The PDK used here is ASAP7 with modified .lib files: the timing, capacitance and power values were changed, while the .lef, .gds and wire RC files are unchanged. All results below are for the modified .lib, and differ from what the original PDK gives.

File: src/rtl/restoring_divider_pkg.sv
// rtl/restoring_divider_pkg.sv - shared state encodings and default width for the restoring divider
package restoring_divider_pkg;

    // Controller states
    typedef enum logic [1:0] {
        IDLE = 2'd0,
        RUN  = 2'd1,
        DONE = 2'd2
    } state_t;

    // Default operand/result width
    localparam int DEFAULT_WIDTH = 4;

    // Width of the step counter that must hold 0..width-1 (at least one bit)
    function automatic int count_width(input int width);
        return (width > 2) ? $clog2(width) : 1;
    endfunction

endpackage

File: src/rtl/restoring_divider_div_step.sv
// rtl/restoring_divider_div_step.sv - one combinational restoring shift-subtract step
module div_step
    import restoring_divider_pkg::*;
#(
    parameter int WIDTH = DEFAULT_WIDTH
) (
    input  logic [WIDTH-1:0] p_in,
    input  logic             dividend_bit,
    input  logic [WIDTH-1:0] divisor,
    output logic [WIDTH-1:0] p_out,
    output logic             q_bit
);

    // The stored partial remainder is always below the divisor, so it fits in
    // WIDTH bits; only the shifted trial value needs the extra top bit.
    logic [WIDTH:0]   trial;
    logic [WIDTH-1:0] reduced;

    // Shift in the next dividend bit and subtract when the divisor fits
    always_comb begin
        trial   = {p_in, dividend_bit};
        // Modular WIDTH-bit subtraction is exact here: the true difference is
        // below the divisor whenever it is used.
        reduced = trial[WIDTH-1:0] - divisor;
        if (trial >= {1'b0, divisor}) begin
            q_bit = 1'b1;
            p_out = reduced;
        end else begin
            q_bit = 1'b0;
            p_out = trial[WIDTH-1:0];
        end
    end

endmodule

File: src/rtl/restoring_divider.sv
// rtl/restoring_divider.sv - sequential unsigned restoring divider with start/done handshake
module restoring_divider
    import restoring_divider_pkg::*;
#(
    parameter int WIDTH = DEFAULT_WIDTH
) (
    input  logic             clk,
    input  logic             rst,
    input  logic             start,
    input  logic [WIDTH-1:0] dividend,
    input  logic [WIDTH-1:0] divisor,
    output logic             busy,
    output logic             done,
    output logic [WIDTH-1:0] quotient,
    output logic [WIDTH-1:0] remainder,
    output logic             div_by_zero
);

    localparam int CW = count_width(WIDTH);
    localparam logic [CW-1:0] LAST_STEP = CW'(WIDTH - 1);

    state_t state;
    state_t state_next;

    // Working registers. The dividend register shifts left once per step: its
    // MSB feeds the step and the new quotient bit enters at the LSB, so after
    // WIDTH steps it holds the full quotient.
    logic [WIDTH-1:0] work;
    logic [WIDTH-1:0] divisor_q;
    logic [WIDTH-1:0] partial;
    logic [CW-1:0]    step_count;

    logic [WIDTH-1:0] step_p;
    logic             step_q;
    logic             accept;
    logic             last_step;

    // A request is honoured whenever no division is running
    assign accept    = start && (state != RUN);
    assign last_step = (step_count == LAST_STEP);

    div_step #(
        .WIDTH(WIDTH)
    ) u_step (
        .p_in        (partial),
        .dividend_bit(work[WIDTH-1]),
        .divisor     (divisor_q),
        .p_out       (step_p),
        .q_bit       (step_q)
    );

    // State register
    always_ff @(posedge clk) begin
        if (rst) begin
            state <= IDLE;
        end else begin
            state <= state_next;
        end
    end

    // Next-state logic; DONE accepts a new request just like IDLE
    always_comb begin
        state_next = state;
        case (state)
            IDLE, DONE: begin
                if (start) begin
                    state_next = (divisor == '0) ? DONE : RUN;
                end else begin
                    state_next = IDLE;
                end
            end
            RUN: begin
                if (last_step) begin
                    state_next = DONE;
                end
            end
            default: state_next = IDLE;
        endcase
    end

    // Handshake outputs decoded from the state
    always_comb begin
        busy = 1'b0;
        done = 1'b0;
        case (state)
            RUN:     busy = 1'b1;
            DONE:    done = 1'b1;
            default: ;
        endcase
    end

    // Operand capture, per-step datapath and result registers
    always_ff @(posedge clk) begin
        if (rst) begin
            work        <= '0;
            divisor_q   <= '0;
            partial     <= '0;
            step_count  <= '0;
            quotient    <= '0;
            remainder   <= '0;
            div_by_zero <= 1'b0;
        end else if (accept) begin
            work       <= dividend;
            divisor_q  <= divisor;
            partial    <= '0;
            step_count <= '0;
            // A zero divisor skips RUN, so its results are loaded right here
            // on the way into DONE.
            if (divisor == '0) begin
                quotient    <= '1;
                remainder   <= dividend;
                div_by_zero <= 1'b1;
            end
        end else if (state == RUN) begin
            work       <= {work[WIDTH-2:0], step_q};
            partial    <= step_p;
            step_count <= step_count + 1'b1;
            if (last_step) begin
                quotient    <= {work[WIDTH-2:0], step_q};
                remainder   <= step_p;
                div_by_zero <= 1'b0;
            end
        end
    end

endmodule

File: config.mk
export PLATFORM = asap7
export DESIGN_NAME = restoring_divider
export DESIGN_NICKNAME = d
export VERILOG_FILES = /design/src/rtl/restoring_divider_pkg.sv /design/src/rtl/restoring_divider_div_step.sv /design/src/rtl/restoring_divider.sv
export SDC_FILE = /design/constraint.sdc
export NUM_CORES = 1
export LEC_CHECK = 0
export ABC_AREA = 1
export BUFFER_PORTS_ARGS = -buffer_cell BUFx2_ASAP7_75t_R
export CAP_MARGIN = 20
export CORE_AREA = 1 1 8.4 8.6
export CORNER = TC
export CTS_CLUSTER_DIAMETER = 15
export DETAILED_ROUTE_END_ITERATION = 12
export DIE_AREA = 0 0 9.4 9.6
export GPL_TIMING_DRIVEN = 0
export SETUP_SLACK_MARGIN = 50.0
export SLEW_MARGIN = 40
export SYNTH_ARGS = -nofsm -noshare
export SYNTH_HDL_FRONTEND = slang
export SYNTH_SLANG_ARGS = --single-unit
export TC_NLDM_LIB_FILES = /design/modified/asap7sc7p5t_AO_RVT_TT_nldm_211120.lib /design/modified/asap7sc7p5t_INVBUF_RVT_TT_nldm_220122.lib /design/modified/asap7sc7p5t_OA_RVT_TT_nldm_211120.lib /design/modified/asap7sc7p5t_SIMPLE_RVT_TT_nldm_211120.lib /design/modified/asap7sc7p5t_SEQ_RVT_TT_nldm_220123.lib
File: constraint.sdc
# times in ps, capacitances in fF
create_clock -name clk -period 220 [get_ports clk]
set_input_delay 44 -clock clk [delete_from_list [all_inputs] [get_ports clk]]
set_output_delay 44 -clock clk [all_outputs]
set_load 0.5 [all_outputs]
File: asap7_excerpts/config.mk
# From asap7/config.mk (excerpt)
# The design's config.mk overrides what is set with ?=.
export DONT_USE_CELLS          = *x1p*_ASAP7* *xp*_ASAP7*
export DONT_USE_CELLS          += SDF* ICG*
export IO_PLACER_H             ?= M4
export IO_PLACER_V             ?= M5
export PLACE_DENSITY ?= 0.60
export MIN_ROUTING_LAYER       ?= M2
export MIN_CLK_ROUTING_LAYER   ?= M4
export MAX_ROUTING_LAYER       ?= M7
File: asap7_excerpts/tech.lef
# From asap7/lef/asap7_tech_1x_201209.lef (excerpt)
LAYER M2
  TYPE ROUTING ;
  DIRECTION HORIZONTAL ;
  WIDTH 0.018 ;
  PITCH 0.045 0.036 ;
END M2
LAYER M3
  TYPE ROUTING ;
  DIRECTION VERTICAL ;
  PITCH 0.036 ;
  WIDTH 0.018 ;
END M3
LAYER M4
  TYPE ROUTING ;
  DIRECTION HORIZONTAL ;
  PITCH 0.048 ;
  WIDTH 0.024 ;
END M4
LAYER M5
  TYPE ROUTING ;
  DIRECTION VERTICAL ;
  PITCH 0.048 ;
  WIDTH 0.024 ;
END M5
LAYER M6
  TYPE ROUTING ;
  DIRECTION HORIZONTAL ;
  PITCH 0.064 ;
  WIDTH 0.032 ;
END M6
LAYER M7
  TYPE ROUTING ;
  DIRECTION VERTICAL ;
  PITCH 0.064 ;
  WIDTH 0.032 ;
  TYPE ROUTING ;
  DIRECTION VERTICAL ;
END M7
# From asap7/lef/asap7sc7p5t_28_R_1x_220121a.lef (excerpt)
SITE asap7sc7p5t
  CLASS CORE ;
  SIZE 0.054 BY 0.270 ;
END asap7sc7p5t
File: asap7_excerpts/setRC.tcl
# From asap7/setRC.tcl (excerpt)
# Resistance in kohm and capacitance in fF, per um of wire. Final timing uses extracted values instead.
set_layer_rc -layer M2 -resistance 4.62311E-02 -capacitance 1.84542E-01
set_layer_rc -layer M3 -resistance 3.63251E-02 -capacitance 1.53955E-01
set_layer_rc -layer M4 -resistance 2.03083E-02 -capacitance 1.89434E-01
set_layer_rc -layer M5 -resistance 1.93005E-02 -capacitance 1.71593E-01
set_layer_rc -layer M6 -resistance 1.18619E-02 -capacitance 1.76146E-01
set_layer_rc -layer M7 -resistance 1.25311E-02 -capacitance 1.47030E-01
set_wire_rc -signal -resistance 3.23151E-02 -capacitance 1.73323E-01
set_wire_rc -clock -resistance 5.13971E-02 -capacitance 1.44549E-01
File: asap7_excerpts/modified/cells.lib
/* modified .lib: these are not the original PDK's values */
/* An excerpt, not the whole library; the values are the modified ones that the flow read. Cells:
   for some kinds of gate, the type with the most instances after synthesis of run 1. Some cells of
   the worst setup path after synthesis of run 1 are included. Some of that path's arcs have their
   delay table, with only the index points near the path's slews and loads. Where several tables fit
   an arc's edges, the slowest sets its delay; tables that set no delay on this path are left out.
   Further tables are examples, with their first few index points only. All files have the units and
   conditions of the first. Everything else is left out. */
/* /design/modified/asap7sc7p5t_AO_RVT_TT_nldm_211120.lib (modified) */
library (asap7sc7p5t_AO_RVT_TT_nldm_211120) {
  delay_model : table_lookup;
  capacitive_load_unit (1,ff);
  leakage_power_unit : "1pW";
  time_unit : "1ps";
  voltage_unit : "1V";
  nom_voltage : 0.7;
  lu_table_template (delay_template_7x7_x1) {
    variable_1 : input_net_transition;
    variable_2 : total_output_net_capacitance;
  }
  power_lut_template (power_template_7x7_x1) {
    variable_1 : input_transition_time;
    variable_2 : total_output_net_capacitance;
  }
  cell (AOI21x1_ASAP7_75t_R) {
    area : 0.11664;
    leakage_power () {
      value : 132.037;
    }
    pin (Y) {
      direction : output;
      function : "(!A1 * !B) + (!A2 * !B)";
      timing () {
        related_pin : "A2";
        timing_sense : negative_unate;
        timing_type : combinational;
        cell_rise (delay_template_7x7_x1) {
          index_1 ("5, 10");
          index_2 ("0.36, 0.72");
          values ( \
            "6.78853, 7.89512", \
            "7.85785, 8.95102" \
          );
        }
      }
      internal_power () {
        related_pin : "B";
        when : "(!A1 * !A2)";
        rise_power (power_template_7x7_x1) {
          index_1 ("5, 10, 20");
          index_2 ("0.36, 0.72");
          values ( \
            "0.235901, 0.239572", \
            "0.230558, 0.235124", \
            "0.230315, 0.230258" \
          );
        }
      }
    }
    pin (A1) {
      direction : input;
      capacitance : 0.85664;
      rise_capacitance : 0.846099;
      fall_capacitance : 0.85664;
    }
    pin (A2) {
      direction : input;
      capacitance : 0.741733;
      rise_capacitance : 0.741733;
      fall_capacitance : 0.741098;
    }
    pin (B) {
      direction : input;
      capacitance : 0.873465;
      rise_capacitance : 0.873465;
      fall_capacitance : 0.871948;
    }
  }
}
/* /design/modified/asap7sc7p5t_INVBUF_RVT_TT_nldm_220122.lib (modified) */
library (asap7sc7p5t_INVBUF_RVT_TT_nldm_211120) {
  lu_table_template (delay_template_7x7_x1) {
    variable_1 : input_net_transition;
    variable_2 : total_output_net_capacitance;
  }
  power_lut_template (power_template_7x7_x1) {
    variable_1 : input_transition_time;
    variable_2 : total_output_net_capacitance;
  }
  cell (BUFx2_ASAP7_75t_R) {
    area : 0.0729;
    leakage_power () {
      value : 259.209;
    }
    pin (Y) {
      direction : output;
      function : "A";
      timing () {
        related_pin : "A";
        timing_sense : positive_unate;
        timing_type : combinational;
        cell_rise (delay_template_7x7_x1) {
          index_1 ("5, 10, 20");
          index_2 ("1.44, 2.88");
          values ( \
            "18.3388, 21.9293", \
            "20.2639, 23.7789", \
            "23.7622, 27.3011" \
          );
        }
      }
    }
    pin (A) {
      direction : input;
      capacitance : 0.42208;
      rise_capacitance : 0.42208;
      fall_capacitance : 0.422042;
    }
  }
  cell (INVx1_ASAP7_75t_R) {
    area : 0.04374;
    leakage_power () {
      value : 67.018;
    }
    pin (Y) {
      direction : output;
      function : "!A";
      timing () {
        related_pin : "A";
        timing_sense : negative_unate;
        timing_type : combinational;
        cell_rise (delay_template_7x7_x1) {
          index_1 ("20, 40, 80");
          index_2 ("1.44, 2.88, 5.76");
          values ( \
            "12.6729, 17.5666, 26.9397", \
            "17.1798, 23.436, 33.1684", \
            "23.3423, 32.1548, 45.0853" \
          );
        }
        cell_fall (delay_template_7x7_x1) {
          index_1 ("10, 20, 40, 80, 160");
          index_2 ("0.72, 1.44, 2.88");
          values ( \
            "6.40181, 8.43247, 12.3145", \
            "8.38806, 11.1007, 15.2734", \
            "11.0133, 14.7928, 20.4041", \
            "14.4067, 19.6859, 27.5532", \
            "18.6904, 25.9283, 36.8234" \
          );
        }
      }
      internal_power () {
        related_pin : "A";
        rise_power (power_template_7x7_x1) {
          index_1 ("5, 10, 20");
          index_2 ("0.72, 1.44");
          values ( \
            "0.0838874, 0.0860823", \
            "0.0802035, 0.0822742", \
            "0.0789118, 0.0802208" \
          );
        }
      }
    }
    pin (A) {
      direction : input;
      capacitance : 0.495942;
      rise_capacitance : 0.495942;
      fall_capacitance : 0.495718;
    }
  }
}
/* /design/modified/asap7sc7p5t_OA_RVT_TT_nldm_211120.lib (modified) */
library (asap7sc7p5t_OA_RVT_TT_nldm_211120) {
  lu_table_template (delay_template_7x7_x1) {
    variable_1 : input_net_transition;
    variable_2 : total_output_net_capacitance;
  }
  cell (OA21x2_ASAP7_75t_R) {
    area : 0.10206;
    leakage_power () {
      value : 190.27;
    }
    pin (Y) {
      direction : output;
      function : "(A1 * B) + (A2 * B)";
      timing () {
        related_pin : "A1";
        timing_sense : positive_unate;
        timing_type : combinational;
        cell_rise (delay_template_7x7_x1) {
          index_1 ("5, 10");
          index_2 ("1.44, 2.88");
          values ( \
            "30.2903, 35.5863", \
            "32.4743, 37.7667" \
          );
        }
      }
    }
    pin (A1) {
      direction : input;
      capacitance : 0.449294;
      rise_capacitance : 0.443187;
      fall_capacitance : 0.449294;
    }
    pin (A2) {
      direction : input;
      capacitance : 0.473762;
      rise_capacitance : 0.472978;
      fall_capacitance : 0.473762;
    }
    pin (B) {
      direction : input;
      capacitance : 0.46385;
      rise_capacitance : 0.46385;
      fall_capacitance : 0.45774;
    }
  }
}
/* /design/modified/asap7sc7p5t_SIMPLE_RVT_TT_nldm_211120.lib (modified) */
library (asap7sc7p5t_SIMPLE_RVT_TT_nldm_211120) {
  lu_table_template (delay_template_7x7_x1) {
    variable_1 : input_net_transition;
    variable_2 : total_output_net_capacitance;
  }
  cell (AND3x1_ASAP7_75t_R) {
    area : 0.08748;
    leakage_power () {
      value : 192.452;
    }
    pin (Y) {
      direction : output;
      function : "(A * B * C)";
      timing () {
        related_pin : "A";
        timing_sense : positive_unate;
        timing_type : combinational;
        cell_rise (delay_template_7x7_x1) {
          index_1 ("5, 10, 20");
          index_2 ("0.72, 1.44");
          values ( \
            "24.5316, 28.7679", \
            "25.9829, 30.2721", \
            "29.1929, 33.3589" \
          );
        }
      }
    }
    pin (A) {
      direction : input;
      capacitance : 0.57796;
      rise_capacitance : 0.57732;
      fall_capacitance : 0.57796;
    }
    pin (B) {
      direction : input;
      capacitance : 0.541955;
      rise_capacitance : 0.541955;
      fall_capacitance : 0.530279;
    }
    pin (C) {
      direction : input;
      capacitance : 0.541244;
      rise_capacitance : 0.541244;
      fall_capacitance : 0.528491;
    }
  }
  cell (FAx1_ASAP7_75t_R) {
    area : 0.20412;
    leakage_power () {
      value : 326.771;
    }
    pin (CON) {
      direction : output;
      function : "(!A * !B) + (!A * !CI) + (!B * !CI)";
      timing () {
        related_pin : "CI";
        timing_sense : negative_unate;
        timing_type : combinational;
        when : "(!A * B)";
        cell_rise (delay_template_7x7_x1) {
          index_1 ("20, 40");
          index_2 ("0.72, 1.44, 2.88, 5.76");
          values ( \
            "27.4775, 34.4895, 48.0733, 75.1997", \
            "35.0844, 42.3448, 55.935, 82.89" \
          );
        }
      }
    }
    pin (SN) {
      direction : output;
      function : "(A * B * !CI) + (A * !B * CI) + (!A * B * CI) + (!A * !B * !CI)";
    }
    pin (A) {
      direction : input;
      capacitance : 1.93658;
      rise_capacitance : 1.93269;
      fall_capacitance : 1.93658;
    }
    pin (B) {
      direction : input;
      capacitance : 2.11651;
      rise_capacitance : 2.11561;
      fall_capacitance : 2.11651;
    }
    pin (CI) {
      direction : input;
      capacitance : 1.58413;
      rise_capacitance : 1.58184;
      fall_capacitance : 1.58413;
    }
  }
  cell (NAND2x1_ASAP7_75t_R) {
    area : 0.08748;
    leakage_power () {
      value : 136.853;
    }
    pin (Y) {
      direction : output;
      function : "(!A) + (!B)";
      timing () {
        related_pin : "A";
        timing_sense : negative_unate;
        timing_type : combinational;
        cell_rise (delay_template_7x7_x1) {
          index_1 ("5, 10, 20");
          index_2 ("0.72, 1.44");
          values ( \
            "12.4525, 16.0096", \
            "14.511, 18.1848", \
            "18.9008, 22.5054" \
          );
        }
      }
    }
    pin (A) {
      direction : input;
      capacitance : 1.00008;
      rise_capacitance : 1.00008;
      fall_capacitance : 0.963511;
    }
    pin (B) {
      direction : input;
      capacitance : 1.00023;
      rise_capacitance : 0.998731;
      fall_capacitance : 1.00023;
    }
  }
  cell (NOR2x1_ASAP7_75t_R) {
    area : 0.08748;
    leakage_power () {
      value : 73.0359;
    }
    pin (Y) {
      direction : output;
      function : "(!A * !B)";
      timing () {
        related_pin : "A";
        timing_sense : negative_unate;
        timing_type : combinational;
        cell_rise (delay_template_7x7_x1) {
          index_1 ("5, 10, 20, 40");
          index_2 ("0.72, 1.44, 2.88");
          values ( \
            "9.78094, 12.7377, 18.5626", \
            "11.3655, 14.3456, 20.2008", \
            "13.8814, 17.1975, 23.0841", \
            "17.2362, 21.2308, 28.1714" \
          );
        }
      }
    }
    pin (A) {
      direction : input;
      capacitance : 1.13154;
      rise_capacitance : 1.08903;
      fall_capacitance : 1.13154;
    }
    pin (B) {
      direction : input;
      capacitance : 1.14941;
      rise_capacitance : 1.14941;
      fall_capacitance : 1.14662;
    }
  }
  cell (OR2x2_ASAP7_75t_R) {
    area : 0.08748;
    leakage_power () {
      value : 133.666;
    }
    pin (Y) {
      direction : output;
      function : "(A) + (B)";
      timing () {
        related_pin : "A";
        timing_sense : positive_unate;
        timing_type : combinational;
        cell_rise (delay_template_7x7_x1) {
          index_1 ("5, 10");
          index_2 ("1.44, 2.88");
          values ( \
            "15.139, 17.8995", \
            "16.5825, 19.356" \
          );
        }
      }
    }
    pin (A) {
      direction : input;
      capacitance : 0.430709;
      rise_capacitance : 0.421139;
      fall_capacitance : 0.430709;
    }
    pin (B) {
      direction : input;
      capacitance : 0.442649;
      rise_capacitance : 0.442649;
      fall_capacitance : 0.441625;
    }
  }
  cell (XOR2x2_ASAP7_75t_R) {
    area : 0.16038;
    leakage_power () {
      value : 418.766;
    }
    pin (Y) {
      direction : output;
      function : "(A * !B) + (!A * B)";
      timing () {
        related_pin : "A";
        timing_sense : positive_unate;
        timing_type : combinational;
        when : "!B";
        cell_rise (delay_template_7x7_x1) {
          index_1 ("5, 10, 20");
          index_2 ("1.44, 2.88, 5.76");
          values ( \
            "31.1324, 36.4123, 45.4612", \
            "32.7627, 38.039, 47.0878", \
            "35.7857, 41.0374, 50.0546" \
          );
        }
      }
    }
    pin (A) {
      direction : input;
      capacitance : 0.95767;
      rise_capacitance : 0.872713;
      fall_capacitance : 0.95767;
    }
    pin (B) {
      direction : input;
      capacitance : 1.01091;
      rise_capacitance : 1.01091;
      fall_capacitance : 1.00291;
    }
  }
}
/* /design/modified/asap7sc7p5t_SEQ_RVT_TT_nldm_220123.lib (modified) */
library (asap7sc7p5t_SEQ_RVT_TT_nldm_220123) {
  lu_table_template (delay_template_7x7) {
    variable_1 : input_net_transition;
    variable_2 : total_output_net_capacitance;
  }
  power_lut_template (passive_power_template_7x1) {
    variable_1 : input_transition_time;
  }
  cell (DFFHQNx1_ASAP7_75t_R) {
    area : 0.2916;
    leakage_power () {
      value : 241.224;
    }
    pin (QN) {
      direction : output;
      function : "IQN";
      timing () {
        related_pin : "CLK";
        timing_sense : non_unate;
        timing_type : rising_edge;
        cell_fall (delay_template_7x7) {
          index_1 ("5, 10, 20");
          index_2 ("2.88, 5.76, 11.52");
          values ( \
            "52.461, 63.5204, 81.8825", \
            "54.008, 65.0677, 83.4253", \
            "56.9193, 67.9818, 86.3458" \
          );
        }
      }
    }
    pin (CLK) {
      direction : input;
      capacitance : 0.465241;
      rise_capacitance : 0.464978;
      fall_capacitance : 0.465241;
      internal_power () {
        when : "(!D * !QN)";
        fall_power (passive_power_template_7x1) {
          index_1 ("5, 10");
          values ( \
            "0.608267, 0.604629" \
          );
        }
      }
    }
    pin (D) {
      direction : input;
      capacitance : 0.547646;
      rise_capacitance : 0.547646;
      fall_capacitance : 0.544592;
    }
    ff (IQN,IQNN) {
      clocked_on : "CLK";
      next_state : "!D";
    }
  }
}
The following results are with the modified .lib, not the original.
# Cells and area after synthesis of run 1, for the excerpt's cell types
[synth_cell_usage] cell="INVx1" count=45 total_area_um2=1.968
[synth_cell_usage] cell="DFFHQNx1" count=25 total_area_um2=7.290
[synth_cell_usage] cell="AOI21x1" count=23 total_area_um2=2.683
[synth_cell_usage] cell="NOR2x1" count=17 total_area_um2=1.487
[synth_cell_usage] cell="OA21x2" count=6 total_area_um2=0.612
[synth_cell_usage] cell="NAND2x1" count=5 total_area_um2=0.437
[synth_cell_usage] cell="AND3x1" count=4 total_area_um2=0.350
[synth_cell_usage] cell="XOR2x2" count=2 total_area_um2=0.321
[synth_cell_usage] cell="OR2x2" count=2 total_area_um2=0.175
[synth_cell_usage] cell="BUFx2" count=2 total_area_um2=0.146
[synth_cell_usage] cell="FAx1" count=1 total_area_um2=0.204
[synth_cell_usage] cell="types not in the excerpt (13)" count=45 total_area_um2=5.992
[synth_cell_usage] cell="all cells" count=177 total_area_um2=21.666

# Slew, load and delay along the worst setup path after synthesis of run 1
# OpenSTA, ideal clock, no wires.
[synth_path_start] path_type="reg-to-reg" launch_clk_at_ps=0.0
[synth_path_arcs] cell="DFFHQNx1" arc="CLK->QN" edge_in_out="rise->fall" input_transition_ps=0.0 fanout=4 load_fF=3.06 cell_delay_ps=51.6
[synth_path_arcs] cell="INVx1" arc="A->Y" edge_in_out="fall->rise" input_transition_ps=32.1 fanout=2 load_fF=2.08 cell_delay_ps=17.9
[synth_path_arcs] cell="NOR2x1" arc="B->Y" edge_in_out="rise->fall" input_transition_ps=21.6 fanout=1 load_fF=1.58 cell_delay_ps=16.2
[synth_path_arcs] cell="FAx1" arc="CI->CON" edge_in_out="fall->rise" input_transition_ps=22.7 fanout=2 load_fF=1.83 cell_delay_ps=39.2
[synth_path_arcs] cell="INVx1" arc="A->Y" edge_in_out="rise->fall" input_transition_ps=65.3 fanout=1 load_fF=1.13 cell_delay_ps=15.9
[synth_path_arcs] cell="NOR2x1" arc="A->Y" edge_in_out="fall->rise" input_transition_ps=18.0 fanout=1 load_fF=0.50 cell_delay_ps=12.4
[synth_path_arcs] cell="INVx1" arc="A->Y" edge_in_out="rise->fall" input_transition_ps=13.2 fanout=2 load_fF=1.42 cell_delay_ps=9.2
[synth_path_arcs] cell="AO21x1" arc="A1->Y" edge_in_out="fall->fall" input_transition_ps=10.6 fanout=1 load_fF=0.74 cell_delay_ps=16.5
[synth_path_arcs] cell="AOI21x1" arc="A2->Y" edge_in_out="fall->rise" input_transition_ps=7.8 fanout=1 load_fF=0.50 cell_delay_ps=7.8
[synth_path_arcs] cell="INVx1" arc="A->Y" edge_in_out="rise->fall" input_transition_ps=10.9 fanout=1 load_fF=0.74 cell_delay_ps=6.6
[synth_path_arcs] cell="AOI21x1" arc="A2->Y" edge_in_out="fall->rise" input_transition_ps=6.8 fanout=1 load_fF=0.55 cell_delay_ps=7.7
[synth_path_end] t_arrival_ps=201.1 t_required_ps=201.6 setup_slack_ps=0.4

The following results are with the modified .lib, not the original.
==> results_dict.tcl, run 1 <==
set metrics [dict create \
    avgRoutedWirePerCell_um 1.425 \
    critical_path.max_fanout 2 \
    fp-row-count 27 \
    via_per_inst 5.455 \
    cp_num_buf_inv 3 \
    m4_usage 0.01551 \
    yosysTopAreaCellShare 0.3365 \
    cp_cell_sequence "BUFx3 -> INVx3 -> NOR2x1 -> BUFx3" \
    cts_max_path_buffers 2 \
    avgSynthCellArea_um2 0.1224 \
    first_global_vias 1598 \
    io_pins 22 \
    synth_comb_area_leader "compound AO/OA/AOI/OAI gates" \
    synthCells 177 \
    place_inst 251 \
    synth_cell_types 24 \
    violations "negative setup slack" \
    pwr-share-seq 0.491 \
    crit_required_ps 176 \
    cts_root_buf "BUFx2" \
    path_common_cell "BUFx3" \
    crit_arrival_ps 178 \
    worstMarginPinSlew_ps 78.10 \
    worstRegToRegCells 9 \
    rsz0062_at_grt "true" \
    startpoint "state[0]" \
    max_stage_delay_ps 63 \
    crit_type "register to primary output" \
    switchingPower_w 0.0001043 \
    synth_area_leaders "DFFHQNx1, AOI21x1, INVx1" \
    drt-total-wl_um 426 \
    cts.sinks 25 \
    grtUsagem3 0.1359 \
    synthesis.nets 189 \
    power_density_nw_per_um2 10420 \
    cts.hold.buffers_added 0 \
    cap_violations 0 \
    r2r-start "state[1]" \
    final_util 0.5724 \
    status "finished with violations" \
    drtIter0Drc 18 \
    setup_viol 3 \
    cp_top_family "flip-flops" \
    fin_ws_ps -1.602 \
    grt_pass1_wl_um 705 \
    dp_hpwl_um 297 \
    initial_core_util 0.4047 \
    die_area_um2 90.24 \
    p_clk_frac 0.167 \
    p_comb_frac 0.342 \
    drc 0 \
    yosys_warnings 1 \
    cts.clk_slew.worst_paths_ps 48 \
    routed-via-count 1631 \
    m2_usage 0.1269 \
    cpMaxStageDelayCell "DFFHQNx1" \
    fin_cells 299 \
    busiest_layer "M3" \
    final_cell_mix "BUFx3, INVx1, DFFHQNx1" \
    hold_viol_final 0 \
    overflow 0 \
    final.min_clock_period_ps 221.6 \
    place_ws_ps -17.59 \
    globalplace.congestion 0.5114 \
    core_um2 53.54 \
    maxSlewViolCount 0 \
    grt_start_max_net_pins 15 \
    synthesis.area_um2 21.67 \
    yosysTopAreaCell "DFFHQNx1" \
    ant_nets 0 \
    vdd_drop_max_v 0.003055 \
    ys_seq_area_frac 0.3365 \
    startpoint_type "register" \
    diodes 0 \
    crit_path_end "done" \
    fmax_ghz 4.513 \
    synthSimpleGateAreaFrac 0.1682 \
    tritoncts "built" \
    synth_compound_area_frac 0.3486 \
    htreeDepth 1 \
    worst_hold_path_type "primary input to register" \
    synthAdderAreaFrac 0.009421 \
    worst_r2r_endpoint "remainder[3]" \
    leakagePower_nw 43.45 \
    path_depth 4 \
    nets 258 \
    timing.slew.headroom 0.7559 \
    final_common_cell "BUFx3" \
    dieWidth_um 9.400 \
    clock_latency_ps 53 \
    p_int_w 0.0002148 \
    area_growth_pct 41.45 \
    synth_xor_xnor_area_share 0.01480 \
    numCtsBuffers 3 \
    die_h_um 9.600 \
    endpoint_kind "primary output" \
    portBuffers 20 \
    ys_ff_latch 25 \
    regToRegSetupSlack_ps -0.1 \
    finClkSkew_ps 5.608 \
    swShare 0.3268 \
    fin_crit_sh 1.007 \
    drive_above_1_share 0.4327 \
    drt-pass1-iter-count 3 \
    track_usage 0.06160 \
]
[layout make-up]
cell class | instances | area [µm²]
buffer | 4 | 0.4374
clock buffer | 3 | 0.2187
clock inverter | 1 | 0.07290
fill | 297 | 22.89
inverter | 50 | 2.464
multi-input combinational | 98 | 12.31
sequential | 25 | 7.290
tap | 54 | 1.575
timing repair buffer | 64 | 6.284
[synthesized netlist by cell type]
cell	number
NOR3x1	1
NAND2x1	5
AND2x2	3
OR3x1	1
DFFHQNx1	25
INVx2	4
INVx5	1
AOI221x1	4
OA21x2	6
NOR2x2	4
AOI211x1	10
FAx1	1
XOR2x2	2
BUFx2	2
BUFx4f	1
AOI21x1	23
OR4x1	1
AO21x1	6
INVx1	45
OR2x2	2
AOI22x1	8
NOR2x1	17
AND3x1	4
BUFx3	1
[power groups by stage]
stage	registers (W)	logic [W]	clock network [W]
2_1_floorplan	0.000164	0.0000633	0
3_3_place_gp	0.000165	0.0000732	0
3_5_place_dp	0.000165	0.0000738	0
4_1_cts	0.000157	0.000107	0.0000538
5_1_grt	0.000157	0.000115	0.0000572
6_report	0.000157	0.000109	0.0000534
[through the flow]
step / power, W / TNS, ps / cell area (µm²) / hold WS, ps
2_1_floorplan: 0.0002269 / 0 / 21.88 / 44.68
3_3_place_gp: 0.0002377 / -44.16 / 24.92 / 46.25
3_5_place_dp: 0.0002384 / -57.78 / 24.92 / 46.73
4_1_cts: 0.0003173 / -1.642 / 30.20 / 2.975
5_1_grt: 0.0003288 / -42.94 / 30.65 / 1.804
6_report: 0.0003192 / -1.775 / 30.65 / 3.531
[per-layer routing]
layer | wire [µm] | vias to the layer above
M1 | - | 701
M2 | 168 | 872
M3 | 221 | 43
M4 | 21 | 15
M5 | 14 | 0
M6 | 0 | 0
M7 | 0 | -
[timing repair]
| action | 4_1_cts | 5_1_grt |
|---|---|---|
| setup buffers | 39 | 5 |
| endpoints found under the setup margin | 36 | 36 |
| hold endpoints to repair | 0 | 0 |
| gates cloned | 0 | 0 |
| pin swaps | 15 | 8 |
| resized for setup | 33 | 1 |
[worst register-to-register path, delay by kind of cell (launching register included)]
family | cells | stage delay, ps
buffers and inverters | 4 | 69
AOI/OAI and AO/OA | 2 | 16
and+or+nand+nor | 3 | 66
DFF | 1 | 57
[worst min-delay path by stage]
stage | from | end | slack (ps) | cells after the start
6_report | dividend[1] | remainder[1] | 4 | 3
2_1_floorplan | quotient[0] | quotient[0] | 45 | 1
4_1_cts | dividend[1] | remainder[1] | 3 | 3
5_1_grt | dividend[0] | work[0] | 2 | 3
3_5_place_dp | quotient[3] | quotient[3] | 47 | 1
3_3_place_gp | quotient[2] | quotient[2] | 46 | 1
[logic make-up (layout without fill, tap and decap cells)]
logic type | Yosys count | count (layout)
XOR/XNOR | 2 | 2
AND/OR/NAND/NOR | 38 | 38
flip-flops | 25 | 25
buffers and inverters | 54 | 122
adder cells (fa/ha/maj) | 1 | 1
AO/OA/AOI/OAI | 57 | 57
[state kept, by name (all words and copies together) (netlist names)]
name and count:
work 4, divisor_q 4, remainder 4, partial 4, step_count 2, quotient 4, state 2, div_by_zero 1
Power figures use the tool's default switching activity.
==> inputs of run 2 (changes only) <==
--- a/config.mk
+++ b/config.mk
@@ -11,6 +11,7 @@
 export CORE_AREA = 1 1 8.4 8.6
 export CORNER = TC
 export CTS_CLUSTER_DIAMETER = 15
+export CTS_CLUSTER_SIZE = 25
 export DETAILED_ROUTE_END_ITERATION = 12
 export DIE_AREA = 0 0 9.4 9.6
 export GPL_TIMING_DRIVEN = 0
==> constraint.sdc (replaced) <==
# times in ps, capacitances in fF
create_clock -name clk -period 220 [get_ports clk]
set_input_delay 22 -clock clk [delete_from_list [all_inputs] [get_ports clk]]
set_output_delay 22 -clock clk [all_outputs]
set_load 0.5 [all_outputs]
The following results are with the modified .lib, not the original.
==> run 2 against run 1 <==
Effect of this change:
- the run now ends clean
- via count rose by 2.5%
- combinational power barely moved
- clock power about the same
- flip-flop and latch count is the same
- critical path depth increased by 8
- non-clock buffer count up 5
- die area unchanged
- cell count increased by 1.7%
- critical path type is now register to register
==> results_dict.tcl, run 2 (synthesis gave the netlist of run 1 again) <==
set metrics [dict create \
    status "finished, final reports clean" \
    max_stage_delay_ps 62 \
    drtIter0Drc 10 \
    final_area_um2 30.33 \
    dp_hpwl_um 297 \
    cpMaxStageDelayCell "DFFHQNx1" \
    cts.sinks 25 \
    htreeDepth 1 \
    avgRoutedWirePerCell_um 1.378 \
    worstMarginPinSlew_ps 74.91 \
    final_common_cell "INVx1" \
    rsz0062_at_grt "true" \
    maxSlewViolCount 0 \
    clock_latency_ps 54 \
    placed_area_um2 24.92 \
    nets 263 \
    place_ws_ps -17.59 \
    endpoint_kind "register" \
    power_density_nw_per_um2 10600 \
    numCtsBuffers 3 \
    startpoint_type "register" \
    setup_viol 0 \
    path_common_cell "AOI21x1" \
    initial_core_util 0.4047 \
    dieWidth_um 9.400 \
    worst_hold_path_type "primary input to register" \
    portBuffers 20 \
    globalplace.congestion 0.5114 \
    leakagePower_nw 39.78 \
    first_global_vias 1622 \
    die_h_um 9.600 \
    grt_start_max_net_pins 15 \
    final_cell_mix "INVx1, BUFx2, BUFx3" \
    crit_required_ps 265 \
    crit_arrival_ps 260 \
    fmax_ghz 4.653 \
    drc 0 \
    fin_tns_setup_ps 0 \
    fin_ws_ps 5.107 \
    area_growth_pct 39.97 \
    drt-total-wl_um 419 \
    cp_num_buf_inv 6 \
    ant_nets 0 \
    core_um2 53.54 \
    fin_crit_sh 0.9768 \
    critical_path.max_fanout 3 \
    diodes 0 \
    cap_violations 0 \
    fp-row-count 27 \
    crit_type "register to register" \
    overflow 0 \
    finClkSkew_ps 5.470 \
    io_pins 22 \
    timing.slew.headroom 0.7659 \
    hold_viol_final 0 \
    vdd_drop_max_v 0.003152 \
    cts.clk_slew.worst_paths_ps 48 \
    grt_pass1_wl_um 702 \
    drt-pass1-iter-count 3 \
    cp_cell_sequence "BUFx3 -> INVx2 -> AOI22x1 -> INVx1 -> AOI21x1 -> BUFx6f -> OR2x2 -> AOI21x1 -> INVx1 -> AOI21x1 -> INVx1 -> AOI21x1" \
    track_usage 0.06015 \
    via_per_inst 5.497 \
    tritoncts "built" \
    cts_max_path_buffers 2 \
    cts_root_buf "BUFx2" \
    routed-via-count 1671 \
    drive_above_1_share 0.4320 \
    die_area_um2 90.24 \
    cp_top_family "buffers and inverters" \
    final.min_clock_period_ps 214.9 \
]
## run 2: cell types whose count changed in the layout (fill, tap and decap cells not counted), moves of 2 or more
cell,change
NOR2x2,-4
BUFx6f,-2
NOR2x1,+4
BUFx3,-12
BUFx2,+20
## run 2: worst paths after layout
| path | depth (start not counted) | end | start | slack [ps] |
|---|---|---|---|---|
| setup / recovery | 12 | remainder[3] | divisor_q[0] | 5 |
| hold reg to reg | 1 | quotient[3] | quotient[3] | 46 |
| hold / removal | 4 | divisor_q[0] | divisor[0] | 2 |
| setup reg to reg | 12 | remainder[3] | divisor_q[0] | 5 |
## run 2: final cells by class
type                            instances  area (µm²)
Fill cell                             292       23.21
Multi-Input combinational cell         98       12.13
Sequential cell                        25       7.290
Timing Repair Buffer                   69       6.138
Inverter                               50       2.464
Tap cell                               54       1.575
Buffer                                  4      0.4374
Clock buffer                            3      0.2187
Clock inverter                          1     0.07290
## run 2: power breakdown
| group | switching, W | internal [W] | leakage (nW) | total [W] |
|---|---|---|---|---|
| logic | 0.0000573 | 0.0000540 | 33.5 | 0.000111 |
| clock network | 0.0000415 | 0.0000120 | 0.489 | 0.0000536 |
| registers | 0.00000584 | 0.000151 | 5.83 | 0.000157 |
| total | 0.000105 | 0.000217 | 39.8 | 0.000322 |
## run 2: worst register-to-register path, stage by stage, from the launching register on
cell	delay, ps
DFFHQNx1	62
BUFx3	28
INVx2	6
AOI22x1	6
INVx1	9
AOI21x1	11
BUFx6f	21
OR2x2	18
AOI21x1	12
INVx1	9
AOI21x1	9
INVx1	7
AOI21x1	8
## run 2: through the flow
| step | hold slack, ps | power (W) | instances | util |
|---|---|---|---|---|
| after floorplan | 24.44 | 0.0002269 | 177 | - |
| after global placement | 46.23 | 0.0002377 | 251 | 0.4654 |
| after detailed placement | 45.96 | 0.0002384 | 251 | 0.4654 |
| after CTS | 0.4015 | 0.0003084 | 292 | 0.5395 |
| after global routing | 1.403 | 0.0003315 | 304 | 0.5664 |
| final | 1.940 | 0.0003216 | 304 | 0.5664 |
## run 2: metal layers
metal | up-vias | track usage | routed length, µm
M7 | - | 0 | 0
M6 | 0 | 0 | 0
M5 | 0 | 0.01899 | 15
M4 | 15 | 0.01505 | 22
M3 | 51 | 0.1316 | 219
M2 | 894 | 0.1241 | 161
M1 | 711 | - | -
## run 2: timing repair
item,in CTS,in global routing
endpoints found under the hold margin,14,1
hold buffers,10,1
gates resized for setup,12,10
endpoints found under the setup margin,27,23
pin swaps,14,13
gates cloned,0,0
setup buffers,27,11
==> inputs of run 3 (changes only) <==
--- a/config.mk
+++ b/config.mk
@@ -10,6 +10,7 @@
 export CAP_MARGIN = 20
 export CORE_AREA = 1 1 8.4 8.6
 export CORNER = TC
+export CTS_BUF_LIST = BUFx8_ASAP7_75t_R BUFx16f_ASAP7_75t_R
 export CTS_CLUSTER_DIAMETER = 15
 export CTS_CLUSTER_SIZE = 25
 export DETAILED_ROUTE_END_ITERATION = 12
The following results are with the modified .lib, not the original.
==> run 3 against run 2 <==
Effect of this change:
- global-route usage is 0.23 points lower
- die area stayed put
- fmax is 3.3% higher
- first-iteration DRC count is 30% higher
- critical path depth is 8 lower
- sequential share of layout area is 0.52 points higher
- routed wire length is 4.5% lower
- combinational power is 5% lower
- cell area is 2.1% lower
- register-to-register slack better by 7 ps
==> results_dict.tcl, run 3 (synthesis gave the netlist of run 1 again) <==
set metrics [dict create \
    ant_nets 0 \
    power_density_nw_per_um2 11530 \
    min-delay-start "dividend[2]" \
    worstMarginPinSlew_ps 76.09 \
    cap_violations 0 \
    crit_type "register to register" \
    finClkSkew_ps 2.623 \
    cp_cell_sequence "FAx1 -> BUFx3 -> AOI21x1 -> AOI21x1" \
    drtIter0Drc 13 \
    final_common_cell "INVx1" \
    place_ws_ps -17.59 \
    io_pins 22 \
    maxSlewViolCount 0 \
    r2r-start "partial[0]" \
    first_global_vias 1581 \
    cpMaxStageDelayCell "FAx1" \
    cp_top_family "adder cells" \
    area_growth_pct 37.01 \
    globalplace.congestion 0.5114 \
    initial_core_util 0.4047 \
    cp_num_buf_inv 1 \
    min_to "remainder[2]" \
    hold_depth 4 \
    via_per_inst 5.445 \
    fin_crit_sh 0.9451 \
    setup_viol 0 \
    fin_ws_ps 12.07 \
    status "finished, final reports clean" \
    htreeDepth 1 \
    placed_area_um2 24.92 \
    vdd_drop_max_v 0.003551 \
    final_area_um2 29.68 \
    crit_arrival_ps 255 \
    max_stage_delay_ps 89 \
    hold_ws_ps 10.25 \
    worstRegToRegCells 4 \
    diodes 0 \
    leakagePower_nw 37.99 \
    fmax_ghz 4.809 \
    cts_root_buf "BUFx8" \
    final.min_clock_period_ps 207.9 \
    regToRegSetupSlack_ps 12 \
    clock_latency_ps 49 \
    startpoint_type "register" \
    avgRoutedWirePerCell_um 1.370 \
    critical_path.max_fanout 4 \
    drive_above_1_share 0.4034 \
    grt_start_max_net_pins 15 \
    grt_pass1_wl_um 673 \
    numCtsBuffers 3 \
    hold_viol_final 0 \
    worst_r2r_endpoint "partial[1]" \
    drc 0 \
    worst_hold_path_type "primary input to register" \
    portBuffers 20 \
    track_usage 0.05789 \
    die_area_um2 90.24 \
    timing.slew.headroom 0.7622 \
    drt-total-wl_um 400 \
    dieWidth_um 9.400 \
    cts_max_path_buffers 2 \
    routed-via-count 1590 \
    cts.clk_slew.worst_paths_ps 19 \
    fp-row-count 27 \
    final_util 0.5545 \
    cts.sinks 25 \
    overflow 0 \
    rsz0062_at_grt "true" \
    endpoint_kind "register" \
    drt-pass1-iter-count 2 \
    nets 251 \
    final_cell_mix "INVx1, BUFx2, DFFHQNx1, BUFx3, AOI21x1" \
    dp_hpwl_um 297 \
    core_um2 53.54 \
    tritoncts "built" \
    crit_required_ps 267 \
    die_h_um 9.600 \
    path_common_cell "AOI21x1" \
    fin_tns_setup_ps 0 \
]
[run 3: cell count changes in the layout (fill, tap and decap cells not counted)]
cell / before / now
BUFx8: 0 / 3
BUFx2: 34 / 27
BUFx12f: 0 / 1
INVx2: 6 / 5
BUFx3: 31 / 25
NOR2x1: 15 / 14
BUFx6f: 11 / 8
INVx1: 40 / 41
NOR2x2: 6 / 7
[run 3: worst max path at each step]
stage / from / end / slack (ps) / cells after the start
2_1_floorplan: work[3] / remainder[2] / 5 / 10
3_3_place_gp: work[3] / remainder[1] / -13 / 7
3_5_place_dp: work[3] / remainder[1] / -18 / 7
4_1_cts: partial[0] / remainder[1] / 10 / 5
5_1_grt: work[3] / remainder[1] / -0.5 / 7
6_report: partial[0] / partial[1] / 12 / 4
[run 3: report_power, final]
part / internal (W) / total (W) / switching [W] / leakage, nW
clock network: 0.0000362 / 0.0000782 / 0.0000419 / 1.46
registers: 0.000152 / 0.000158 / 0.00000620 / 5.83
logic: 0.0000499 / 0.000106 / 0.0000557 / 30.7
[run 3: final cells by class]
cell class | instances | area [µm²]
Multi-Input combinational cell | 98 | 12.19
Clock buffer | 3 | 0.5249
Timing Repair Buffer | 57 | 5.147
Inverter | 50 | 2.449
Sequential cell | 25 | 7.290
Buffer | 4 | 0.4374
Tap cell | 54 | 1.575
Clock inverter | 1 | 0.07290
Fill cell | 292 | 23.85
[run 3: worst min-delay path, cell delays in order]
cell	delay [ps]
BUFx2	16
AND2x4	19
AOI21x1	8
AOI21x1	6
[run 3: what timing repair did]
action / CTS / global route
cloned: 0 / 0
resized for setup: 15 / 10
hold buffers: 7 / 0
setup endpoints to repair: 27 / 23
endpoints found under the hold margin: 11 / 0
pin swaps: 16 / 16
setup buffers: 20 / 10
[run 3: metal layers]
metal / track usage / share of wire / vias up / wire length (µm)
M1: - / - / 687 / -
M2: 0.1201 / 0.39 / 837 / 157
M3: 0.1230 / 0.51 / 52 / 202
M4: 0.01505 / 0.063 / 14 / 25
M5: 0.02191 / 0.038 / 0 / 15
M6: 0 / 0 / 0 / 0
M7: 0 / 0 / - / 0
[run 3: through the flow]
| step | power (W) | std cells |
|---|---|---|
| after detailed placement | 0.0002384 | 251 |
| after global placement | 0.0002377 | 251 |
| after global routing | 0.0003533 | 292 |
| after CTS | 0.0003318 | 282 |
| after floorplan | 0.0002269 | 177 |
| final | 0.0003422 | 292 |
